## config.mk

```make
export PLATFORM = asap7
export DESIGN_NAME = vec_check_seq
export DESIGN_NICKNAME = d
export VERILOG_FILES = /design/src/rtl/vec_check_seq.sv
export SDC_FILE = /design/constraint.sdc
export NUM_CORES = 1
export LEC_CHECK = 0
export BUFFER_PORTS_ARGS = -buffer_cell BUFx2_ASAP7_75t_R
export CORE_ASPECT_RATIO = 1.4
export CORE_UTILIZATION = 35
export CORNER = TC
export CTS_BUF_LIST = BUFx16f_ASAP7_75t_R
export DETAILED_ROUTE_END_ITERATION = 6
export GPL_TIMING_DRIVEN = 0
export REMOVE_ABC_BUFFERS = 1
export SLEW_MARGIN = 20
export SYNTH_ARGS = -nofsm -noshare
export SYNTH_HDL_FRONTEND = slang
export SYNTH_SLANG_ARGS = --single-unit
```

## constraint.sdc

```tcl
# times in ps, capacitances in fF
create_clock -name ap_clk -period 530 [get_ports ap_clk]
set_clock_uncertainty 20 [all_clocks]
set_input_delay 53 -clock ap_clk [delete_from_list [all_inputs] [get_ports ap_clk]]
set_output_delay 53 -clock ap_clk [all_outputs]
set_load 1 [all_outputs]
```

## src/rtl/vec_check_seq.sv

```systemverilog
// Test-vector sequencer: reads operand/expected triples from three shared-address
// ROMs, runs each pair through an external engine and counts result mismatches.
module vec_check_seq #(
  parameter int DATA_W  = 64,
  parameter int NUM_VEC = 22,
  parameter int ADDR_W  = 5,
  parameter int CNT_W   = 6,
  parameter int TMO_W   = 10,
  parameter int TIMEOUT = 1023
) (
  input  logic              ap_clk,
  input  logic              ap_rst_n,
  input  logic              ap_start,
  input  logic              stop_on_fail,
  output logic              ap_done,
  output logic              ap_ready,
  output logic              ap_idle,
  output logic [CNT_W-1:0]  ap_return,
  output logic              fail_valid,
  output logic [ADDR_W-1:0] fail_first_idx,
  output logic              timeout_flag,
  output logic [ADDR_W-1:0] vec_addr,
  output logic              vec_ce,
  input  logic [DATA_W-1:0] a_q,
  input  logic [DATA_W-1:0] b_q,
  input  logic [DATA_W-1:0] exp_q,
  output logic              eng_start,
  output logic [DATA_W-1:0] eng_a,
  output logic [DATA_W-1:0] eng_b,
  input  logic              eng_done,
  input  logic [DATA_W-1:0] eng_result
);

  typedef enum logic [2:0] {
    S_IDLE, S_FETCH, S_LATCH, S_CALL, S_WAIT, S_CHECK, S_DONE
  } state_e;

  localparam logic [ADDR_W-1:0] LAST_IDX = ADDR_W'(NUM_VEC - 1);
  localparam logic [TMO_W-1:0]  TMO_LAST = TMO_W'(TIMEOUT - 1);

  function automatic logic [CNT_W-1:0] sat_inc(input logic [CNT_W-1:0] v);
    return (&v) ? v : v + CNT_W'(1);
  endfunction

  state_e              state_q, state_d;
  logic [ADDR_W-1:0]   idx_q, idx_d;
  logic [CNT_W-1:0]    cnt_q, cnt_d;
  logic                fvld_q, fvld_d;
  logic [ADDR_W-1:0]   fidx_q, fidx_d;
  logic                tflag_q, tflag_d;
  logic                sof_q, sof_d;
  logic [DATA_W-1:0]   a_r_q, a_r_d;
  logic [DATA_W-1:0]   b_r_q, b_r_d;
  logic [DATA_W-1:0]   exp_r_q, exp_r_d;
  logic [DATA_W-1:0]   res_r_q, res_r_d;
  logic [TMO_W-1:0]    wd_q, wd_d;
  logic                tmo_q, tmo_d;
  logic                mism;

  // A timed-out call counts as a mismatch regardless of the stale res_r.
  assign mism = (res_r_q != exp_r_q) || tmo_q;

  always_comb begin
    state_d = state_q;
    idx_d   = idx_q;
    cnt_d   = cnt_q;
    fvld_d  = fvld_q;
    fidx_d  = fidx_q;
    tflag_d = tflag_q;
    sof_d   = sof_q;
    a_r_d   = a_r_q;
    b_r_d   = b_r_q;
    exp_r_d = exp_r_q;
    res_r_d = res_r_q;
    wd_d    = wd_q;
    tmo_d   = tmo_q;
    unique case (state_q)
      S_IDLE: begin
        if (ap_start) begin
          idx_d   = '0;
          cnt_d   = '0;
          fvld_d  = 1'b0;
          fidx_d  = '0;
          tflag_d = 1'b0;
          sof_d   = stop_on_fail;
          state_d = S_FETCH;
        end
      end
      S_FETCH: state_d = S_LATCH;
      S_LATCH: begin
        a_r_d   = a_q;
        b_r_d   = b_q;
        exp_r_d = exp_q;
        state_d = S_CALL;
      end
      S_CALL: begin
        wd_d    = '0;
        tmo_d   = 1'b0;
        state_d = S_WAIT;
      end
      S_WAIT: begin
        if (eng_done) begin
          res_r_d = eng_result;
          state_d = S_CHECK;
        end else if (wd_q == TMO_LAST) begin
          tmo_d   = 1'b1;
          tflag_d = 1'b1;
          state_d = S_CHECK;
        end else begin
          wd_d = wd_q + TMO_W'(1);
        end
      end
      S_CHECK: begin
        if (mism) begin
          cnt_d = sat_inc(cnt_q);
          if (!fvld_q) begin
            fvld_d = 1'b1;
            fidx_d = idx_q;
          end
        end
        if (idx_q == LAST_IDX || (mism && sof_q)) begin
          state_d = S_DONE;
        end else begin
          idx_d   = idx_q + ADDR_W'(1);
          state_d = S_FETCH;
        end
      end
      S_DONE:  state_d = S_IDLE;
      default: state_d = S_IDLE;
    endcase
  end

  always_ff @(posedge ap_clk or negedge ap_rst_n) begin
    if (!ap_rst_n) begin
      state_q <= S_IDLE;
      idx_q   <= '0;
      cnt_q   <= '0;
      fvld_q  <= 1'b0;
      fidx_q  <= '0;
      tflag_q <= 1'b0;
      sof_q   <= 1'b0;
      a_r_q   <= '0;
      b_r_q   <= '0;
      exp_r_q <= '0;
      res_r_q <= '0;
      wd_q    <= '0;
      tmo_q   <= 1'b0;
    end else begin
      state_q <= state_d;
      idx_q   <= idx_d;
      cnt_q   <= cnt_d;
      fvld_q  <= fvld_d;
      fidx_q  <= fidx_d;
      tflag_q <= tflag_d;
      sof_q   <= sof_d;
      a_r_q   <= a_r_d;
      b_r_q   <= b_r_d;
      exp_r_q <= exp_r_d;
      res_r_q <= res_r_d;
      wd_q    <= wd_d;
      tmo_q   <= tmo_d;
    end
  end

  assign ap_done        = (state_q == S_DONE);
  assign ap_ready       = (state_q == S_DONE);
  assign ap_idle        = (state_q == S_IDLE) && !ap_start;
  assign ap_return      = cnt_q;
  assign fail_valid     = fvld_q;
  assign fail_first_idx = fidx_q;
  assign timeout_flag   = tflag_q;
  assign vec_addr       = idx_q;
  assign vec_ce         = (state_q == S_FETCH);
  assign eng_start      = (state_q == S_CALL);
  assign eng_a          = a_r_q;
  assign eng_b          = b_r_q;

endmodule

```

==> flow_summary.ini, run 1 <==
[pwr]
ir_worst_vdd_mv = 3.550
power_leakage_nw = 199.7
p_per_area_nw_per_um2 = 11110

[worst_setup_path]
crit_type = reg2reg
startpoint_type = register
crit_fanout = 8
critPathTopFamily = simple AND/OR/NAND/NOR gates
endpoint_kind = register
slowest_stage = OR5x2
crit_start = res_r_q[46]$_DFFE_PN0P_
path_cells = XOR2x2, OR4x1, OR5x1, OR5x1, OR5x2, AO21x1, NAND2x1, AO32x1
critical-path-max-stage-delay_ps = 74
critical_path_buf_inv_count = 0
worstPathArrival_ps = 501
crit_path_frequent_cell = OR5x1
required_ps = 561
r2r-start = res_r_q[46]$_DFFE_PN0P_

[drt]
ant_nets = 0
viasPerCell = 5.897
vias = 15790
first_iter_violations = 283
wl_um = 4956
drc = 0
routedWlPerCell_um = 1.851
drt-pass1-iter-count = 4

[sta]
hold_viol = 0
tns_ps = 0
maxSlewViolCount = 0
period_share_pct = 88.75
worst_slew_pin_slew_ps = 189.6
rsz0062_at_grt = no
layout_min_cycle_time_ps = 470.4
clock.fmax_mhz = 2126
finalSetupViolCount = 0
slew_headroom_pct = 40.74

[cells_and_area]
fillers = 2659
multi_input_area_um2 = 68.16
antenna_cells = 0
final_nets = 2728
area_growth_pct = 50.42
final_cell_mix = 920 x BUFx2, 289 x DFFASRHQNx1, 289 x TIEHIx1
regArea_um2 = 109.6
utilization_pct = 53.03
drive_above_1_share_pct = 42.76
mostFrequentLayoutCell = BUFx2

[cts]
cts_root_buffer = BUFx16f
insertion_delay_ps = 74
cts_tree = built
clk_pin_slew_ps = 19
cts_max_level = 1
clockBufferDepth = 3
cts.sinks = 289
cts-buffers-inserted = 17

[min_path]
hp-start = ap_start
worstHoldPathType = in2reg

[floorplan]
rows = 102
die-area_um2 = 643.9
die_x_um = 21.73
die_y_um = 29.63
initial_utilization_pct = 35.25
io_pins = 412
core_um2 = 541.3

[logic_synthesis]
syn_area_um2 = 190.8
synth_top_area_cell = DFFASRHQNx1
ys_ff_latch = 289
syn-instance-count = 1254
ys_warn_count = 1
synth_ff_type = DFFASRHQNx1
yosys.cell_types.count = 31
syn_avg_cell_area_um2 = 0.1522
asyncSetResetFlopFracSynth_pct = 100.0
synth_top_area_share_pct = 57.41
synth_area_leaders = DFFASRHQNx1 57%, AO21x1 12%, NOR2x1 12%
synth.yosys.seq_area_share_pct = 57.41

[placement]
place.gp.congestion = 0.5834
dp_hpwl_um = 3682
portBuffers = 411

[run]
max_cap_viol_count = 0

[grt]
overflow = 0
grt_pass1_wl_um = 7655
grt_max_degree = 72
grt_usage_pct = 9.066
grt_pass1_vias = 14970

[outcome]
outcome = finished, final reports clean
where the power goes:
part	leakage [nW]	switching, mW	internal [mW]
sequential	48.3	0.246	1.03
clock	9.26	0.226	0.227
combinational	142	0.647	0.818
total	200	1.12	2.07
sequential cells by signal, summed over array words and instances, names as in the netlist:
register and count:
ap_return 6, eng_a 64, eng_b 64, exp_r_q 64, fail_first_idx 5, fail_valid 1
res_r_q 64, sof_q 1, state_q 3, timeout_flag 1, tmo_q 1, vec_addr 5
wd_q 10
kinds of logic (layout without fill, tap and decap cells):
| group | Yosys count | after routing | synth area share (%) |
|---|---|---|---|
| AND/OR/NAND/NOR | 341 | 341 | 15.99 |
| flip-flops | 289 | 289 | 57.41 |
| buffers and inverters | 254 | 1186 | 6.853 |
| other | 1 | 289 | 0.02292 |
| AO/OA/AOI/OAI | 332 | 332 | 16.62 |
| XOR/XNOR | 37 | 37 | 3.109 |
area by class of cell:
type,count,share of cell area [%]
clock buffers,17,1.900
clock inverters,9,0.2032
inverters,190,2.900
multi-input cells,710,23.74
flip-flops and latches,289,38.16
well taps,204,2.072
tie cells,289,4.403
repair buffers,970,26.61
through the flow:
step	worst slack, ps	hold slack, ps	power, mW	cells	cell area [um2]
floorplan	-1126	11.84	2.275	1478	198.7
global placement	-1389	37.80	2.692	2093	234.6
detailed placement	66.44	37.59	2.680	2141	243.7
CTS	64.64	-21.60	3.191	2602	281.5
global route	48.26	-0.01171	3.313	2678	287.1
finish	59.62	3.740	3.189	2678	287.1
Yosys cell counts (3+ instances only):
library cell	number
DFFASRHQNx1	289
AO21x1	270
NOR2x1	258
INVx1	189
BUFx2	62
XOR2x2	37
AND3x1	21
OAI22x1	19
OR4x1	15
AO22x1	13
OR3x1	12
NAND2x1	11
AND2x2	9
OAI21x1	9
OR5x1	7
OA21x2	6
AOI21x1	5
OR2x2	5
AO221x1	3
AO32x1	3
worst register-to-register path, delay by kind of cell, from the launching register on:
| family | cells | stage delay, ps |
|---|---|---|
| compound gates | 2 | 83 |
| xor+xnor | 1 | 34 |
| flops | 1 | 67 |
| simple gates | 5 | 244 |
per-layer routing:
metal | global-route usage [%] | wire (um) | vias to the layer above
M7 | 0 | 0 | -
M6 | 0 | 0 | 0
M5 | 2.417 | 227 | 0
M4 | 4.865 | 653 | 212
M3 | 17.84 | 2312 | 1006
M2 | 19.55 | 1762 | 8452
M1 | - | - | 6122
path summary, 6_finish.rpt:
path / endpoint / slack, ps / depth (start not counted)
min in group asynchronous: res_r_q[41]$_DFFE_PN0P_ / 8 / 4
setup reg to reg: vec_addr[2]$_DFFE_PN0P_ / 60 / 8
hold reg to reg: fail_first_idx[4]$_DFFE_PN0P_ / 38 / 1
setup / recovery: vec_addr[2]$_DFFE_PN0P_ / 60 / 8
max in group asynchronous: eng_a[62]$_DFFE_PN0P_ / 317 / 6
hold / removal: sof_q$_DFFE_PN0P_ / 4 / 3
timing repair:
item | in CTS | in global routing
endpoints found under the hold margin | 315 | 41
endpoints found under the setup margin | 0 | 0
hold buffers | 435 | 76
setup buffers | 0 | 0
Power figures use the tool's default switching activity.
==> run 2: changes to the inputs <==
--- a/config.mk
+++ b/config.mk
@@ -12,6 +12,7 @@
 export CTS_BUF_LIST = BUFx16f_ASAP7_75t_R
 export DETAILED_ROUTE_END_ITERATION = 6
 export GPL_TIMING_DRIVEN = 0
+export PLACE_DENSITY_LB_ADDON = 0.25
 export REMOVE_ABC_BUFFERS = 1
 export SLEW_MARGIN = 20
 export SYNTH_ARGS = -nofsm -noshare
==> run 2 against run 1 <==
  * Combinational power hardly changed
  * Final cell count increased by 0.19%
  * Sequential power barely moved
  * Sequential share of layout area fell by 0.074 points
  * Final area increased by 0.19%
  * Critical path depth up 4
  * Power is 0.48% higher
  * Largest cell class unchanged
  * Largest power group unchanged
  * Highest routed layer unchanged
==> flow_summary.ini, run 2 (same netlist as run 1, synthesis figures left out) <==
[cells_and_area]
fillers = 2717
multi_input_area_um2 = 68.16
area_growth_pct = 50.71
regArea_um2 = 109.6
mostFrequentLayoutCell = BUFx2
fin_cells = 2683
final_nets = 2731
final_cell_mix = 925 x BUFx2, 289 x DFFASRHQNx1, 289 x TIEHIx1
drive_above_1_share_pct = 42.84
antenna_cells = 0

[placement]
dp_cells = 2139
dp_hpwl_um = 3645
portBuffers = 411
place_ws_ps = 42.27
place.gp.congestion = 0.5722

[worst_setup_path]
worstPathArrival_ps = 546
crit_type = reg2reg
path_cells = INVx1, AND3x1, BUFx6f, BUFx6f, BUFx6f, BUFx6f, BUFx6f, BUFx6f, BUFx6f, BUFx6f, NOR2x1, AO21x1
endpoint_kind = register
crit_start = state_q[1]$_DFFE_PN0P_
crit_path_frequent_cell = BUFx6f
critical-path-max-stage-delay_ps = 83
r2r_end = eng_a[28]$_DFFE_PN0P_
crit_fanout = 13
slowest_stage = DFFASRHQNx1
r2r-start = state_q[1]$_DFFE_PN0P_
required_ps = 573
startpoint_type = register
worstRegToRegCells = 12
endpoint = eng_a[28]$_DFFE_PN0P_
regToRegSetupSlack_ps = 28

[drt]
vias = 15920
dr_wl_m3_um = 2308
drt-pass1-iter-count = 4
route.m4.wl_um = 672
drc = 0
routedWlPerCell_um = 1.855
first_iter_violations = 394
ant_nets = 0
viasPerCell = 5.934
route.layer.m2.wl_um = 1753
wl_um = 4976

[sta]
hold_slack_ps = 5.062
clock.fmax_mhz = 1991
fin_ws_ps = 27.68
worst_slew_pin_slew_ps = 175.4
finalSetupViolCount = 0
rsz0062_at_grt = no
hold_viol = 0
period_share_pct = 94.78
slew_headroom_pct = 45.19
layout_min_cycle_time_ps = 502.3
tns_ps = 0
maxSlewViolCount = 0

[grt]
grt_pass1_vias = 15290
grt_usage_pct = 9.140
grt_pass1_wl_um = 7725
overflow = 0
grt_max_degree = 78

[pwr]
power_leakage_nw = 199.6
finalPower_mw = 3.205
ir_worst_vdd_mv = 3.762
p_per_area_nw_per_um2 = 11140

[min_path]
worstHoldPathType = in2reg
holdPathStages = 3

[floorplan]
die-area_um2 = 643.9
rows = 102
die_x_um = 21.73
io_pins = 412
die_y_um = 29.63
core_um2 = 541.3
initial_utilization_pct = 35.25

[cts]
cts.sinks = 289
cts_max_level = 1
clk_pin_slew_ps = 17
insertion_delay_ps = 71
cts_tree = built
cts_root_buffer = BUFx16f
clockBufferDepth = 3
cts-buffers-inserted = 17

[run]
max_cap_viol_count = 0

[outcome]
outcome = finished, final reports clean
run 2: changes by cell type in the layout (fill, tap and decap cells not counted), sizes merged:
cell | previous run | this run
BUF | 987 | 990
CKINVDC | 0 | 2
run 2: worst max-delay path: cells and delay by family, from the launching register on:
family          cells  cell delay (ps)
buf+inv             9              260
simple gates        2               87
flops               1               83
compound gates      1               23
run 2: report_power, final:
part           internal (mW)  switching, mW  leakage [nW]
Sequential              1.03          0.247          48.3
Clock                  0.234          0.240          9.94
Combinational          0.815          0.643           141
run 2: metrics by stage:
step                      utilization (%)  area [um2]
after global routing                53.13       287.6
after global placement              43.34       234.6
final                               53.13       287.6
after floorplan                         -       198.7
after detailed placement            44.90       243.0
after CTS                           52.04       281.7
run 2: worst min path at each step:
stage,startpoint,end,slack (ps)
2_1_floorplan,ap_rst_n,ap_return[0]$_DFFE_PN0P_,12
3_3_place_gp,fail_first_idx[4]$_DFFE_PN0P_,fail_first_idx[4]$_DFFE_PN0P_,38
3_5_place_dp,fail_first_idx[0]$_DFFE_PN0P_,fail_first_idx[0]$_DFFE_PN0P_,39
4_1_cts,exp_q[57],exp_r_q[57]$_DFFE_PN0P_,-21
5_1_grt,ap_start,state_q[2]$_DFFE_PN0P_,0.6
6_report,b_q[43],eng_b[43]$_DFFE_PN0P_,5
run 2: layer usage:
layer  up-vias  track usage (%)  part of all wire, %
M7           -                0                    0
M6           0                0                    0
M5           0            3.158                  4.9
M4         216            5.164                   14
M3        1036            17.75                   46
M2        8539            19.08                   35
M1        6130                -                    -
run 2: timing repair:
| item | 4_1_cts | 5_1_grt |
|---|---|---|
| hold buffers | 435 | 81 |
| setup endpoints to repair | 0 | 0 |
| setup buffers | 0 | 0 |
| endpoints found under the hold margin | 328 | 41 |
run 2: layout make-up:
type                       count  area share [%]
tie                          289           4.395
clock buffer                  17           1.896
tap                          204           2.068
multi-input combinational    710           23.70
inverter                     190           2.895
timing repair buffer         973           26.47
clock inverter                11          0.4917
sequential                   289           38.09
==> run 3: changes to the inputs <==
--- a/config.mk
+++ b/config.mk
@@ -6,7 +6,6 @@
 export NUM_CORES = 1
 export LEC_CHECK = 0
 export BUFFER_PORTS_ARGS = -buffer_cell BUFx2_ASAP7_75t_R
-export CORE_ASPECT_RATIO = 1.4
 export CORE_UTILIZATION = 35
 export CORNER = TC
 export CTS_BUF_LIST = BUFx16f_ASAP7_75t_R
@@ -18,3 +17,4 @@
 export SYNTH_ARGS = -nofsm -noshare
 export SYNTH_HDL_FRONTEND = slang
 export SYNTH_SLANG_ARGS = --single-unit
+export TNS_END_PERCENT = 50
==> run 3 against run 2 <==
  * Clock power up 3%
  * Critical path depth down 4
  * Largest cell class unchanged
  * Critical endpoint is now vec_addr[2]$_DFFE_PN0P_
  * Register-to-register slack better by 39 ps
  * First-iteration DRC count down 19%
  * Sequential share of layout area up 0.083 points
  * Maximum frequency up 8.4%
==> flow_summary.ini, run 3 (same netlist as run 1, synthesis figures left out) <==
[worst_setup_path]
startpoint_type = register
slowest_stage = OR5x2
required_ps = 561
endpoint_kind = register
crit_fanout = 8
crit_type = reg2reg
path_cells = XOR2x2, OR4x1, OR5x1, OR5x1, OR5x2, AO21x1, NAND2x1, AO32x1
crit_path_frequent_cell = OR5x1
critical-path-max-stage-delay_ps = 74
worstPathArrival_ps = 495
worstRegToRegCells = 8

[grt]
top_usage_layer = M2
grt_pass1_vias = 15110
use_m3_pct = 17.36
overflow = 0
m2_usage_pct = 19.24
grt_max_degree = 78
grt_usage_pct = 8.917
grt_pass1_wl_um = 7539
m4_usage_pct = 4.339

[pwr]
comb_power_share_pct = 45.3
seqPwrFrac_pct = 39.5
p_sw_share_pct = 34.85
power.share.clock_pct = 15.2
intPower_mw = 2.097
p_per_area_nw_per_um2 = 11220
power_leakage_nw = 200.8
finalPower_mw = 3.220
ir_worst_vdd_mv = 3.442
p_sw_mw = 1.122

[cts]
clockBufferDepth = 3
cts_max_level = 1
cts.sinks = 289
cts_tree = built
insertion_delay_ps = 75
cts_resized = 0
clk_pin_slew_ps = 16
cts-buffers-inserted = 18
cts_root_buffer = BUFx16f

[cells_and_area]
fillers = 2634
drive_above_1_share_pct = 42.89
multi_input_area_um2 = 68.16
area_growth_pct = 50.39
final_cell_mix = 924 x BUFx2, 289 x DFFASRHQNx1, 289 x TIEHIx1
finish.instance_area_um2 = 287.0
antenna_cells = 0
regArea_um2 = 109.6
utilization_pct = 53.11
mostFrequentLayoutCell = BUFx2
fin_cells = 2653
final_nets = 2731

[sta]
finalSetupViolCount = 0
rsz0062_at_grt = no
maxSlewViolCount = 0
clock.fmax_mhz = 2158
fin_ws_ps = 66.51
worst_slew_pin_slew_ps = 192.9
layout_min_cycle_time_ps = 463.5
hold_viol = 0
slew_headroom_pct = 39.71
tns_ps = 0
hold_slack_ps = 1.940
period_share_pct = 87.45

[drt]
drt-pass1-iter-count = 4
ant_nets = 0
routedWlPerCell_um = 1.826
wl_um = 4844
drc = 0
vias = 15860
viasPerCell = 5.980
first_iter_violations = 318

[floorplan]
io_pins = 412
rows = 86
die_x_um = 25.35
die_y_um = 25.35
die-area_um2 = 642.6
core_um2 = 540.4
initial_utilization_pct = 35.31

[placement]
dp_cells = 2108
dp_hpwl_um = 3555
place.gp.congestion = 0.5787
portBuffers = 411
dpl_cell_area_um2 = 242.6
place_ws_ps = 68.34

[run]
max_cap_viol_count = 0

[min_path]
holdPathStages = 3
worstHoldPathType = in2reg

[outcome]
outcome = finished, final reports clean
[run 3: repair_timing]
item                                   4_1_cts  5_1_grt
hold buffers                               429       85
endpoints found under the hold margin      288       44
setup buffers                                0        0
[run 3: final cells by class]
| type | instances | area share, % |
|---|---|---|
| clock buffers | 19 | 2.124 |
| clock inverters | 12 | 0.2794 |
| inverters | 190 | 2.901 |
| multi-input cells | 710 | 23.75 |
| flip-flops and latches | 289 | 38.17 |
| well taps | 172 | 1.748 |
| tie cells | 289 | 4.405 |
| repair buffers | 972 | 26.62 |
[run 3: power by group through the flow]
stage               combinational, mW  sequential [mW]  clock [mW]
finish                           1.46             1.27       0.489
detailed placement               1.39             1.28           0
CTS                              1.45             1.27       0.498
global placement                 1.33             1.32           0
global route                     1.54             1.29       0.515
floorplan                        1.03             1.25           0
[run 3: layer usage]
layer  part of all wire, %  wire length [um]  up-vias
M1                       -                 -     6132
M5                     4.8               232        4
M4                      13               621      257
M6                       0                 0        0
M2                      35              1691     8474
M3                      47              2298      997
M7                       0                 0        -
[run 3: path summary, 6_finish.rpt]
kind | from | to | slack (ps)
worst max-delay path | res_r_q[44]$_DFFE_PN0P_ | vec_addr[2]$_DFFE_PN0P_ | 67
worst min register to register | fail_first_idx[0]$_DFFE_PN0P_ | fail_first_idx[0]$_DFFE_PN0P_ | 38
worst min-delay path | eng_result[55] | res_r_q[55]$_DFFE_PN0P_ | 2
min in group asynchronous | ap_rst_n | vec_addr[3]$_DFFE_PN0P_ | 11
worst max register to register | res_r_q[44]$_DFFE_PN0P_ | vec_addr[2]$_DFFE_PN0P_ | 67
max in group asynchronous | ap_rst_n | eng_b[39]$_DFFE_PN0P_ | 309
[run 3: worst max-delay path, delay by kind of cell (launching register included)]
kind | cells | cell delay (ps)
simple gates | 5 | 234
compound gates | 2 | 81
flops | 1 | 67
xor+xnor | 1 | 34
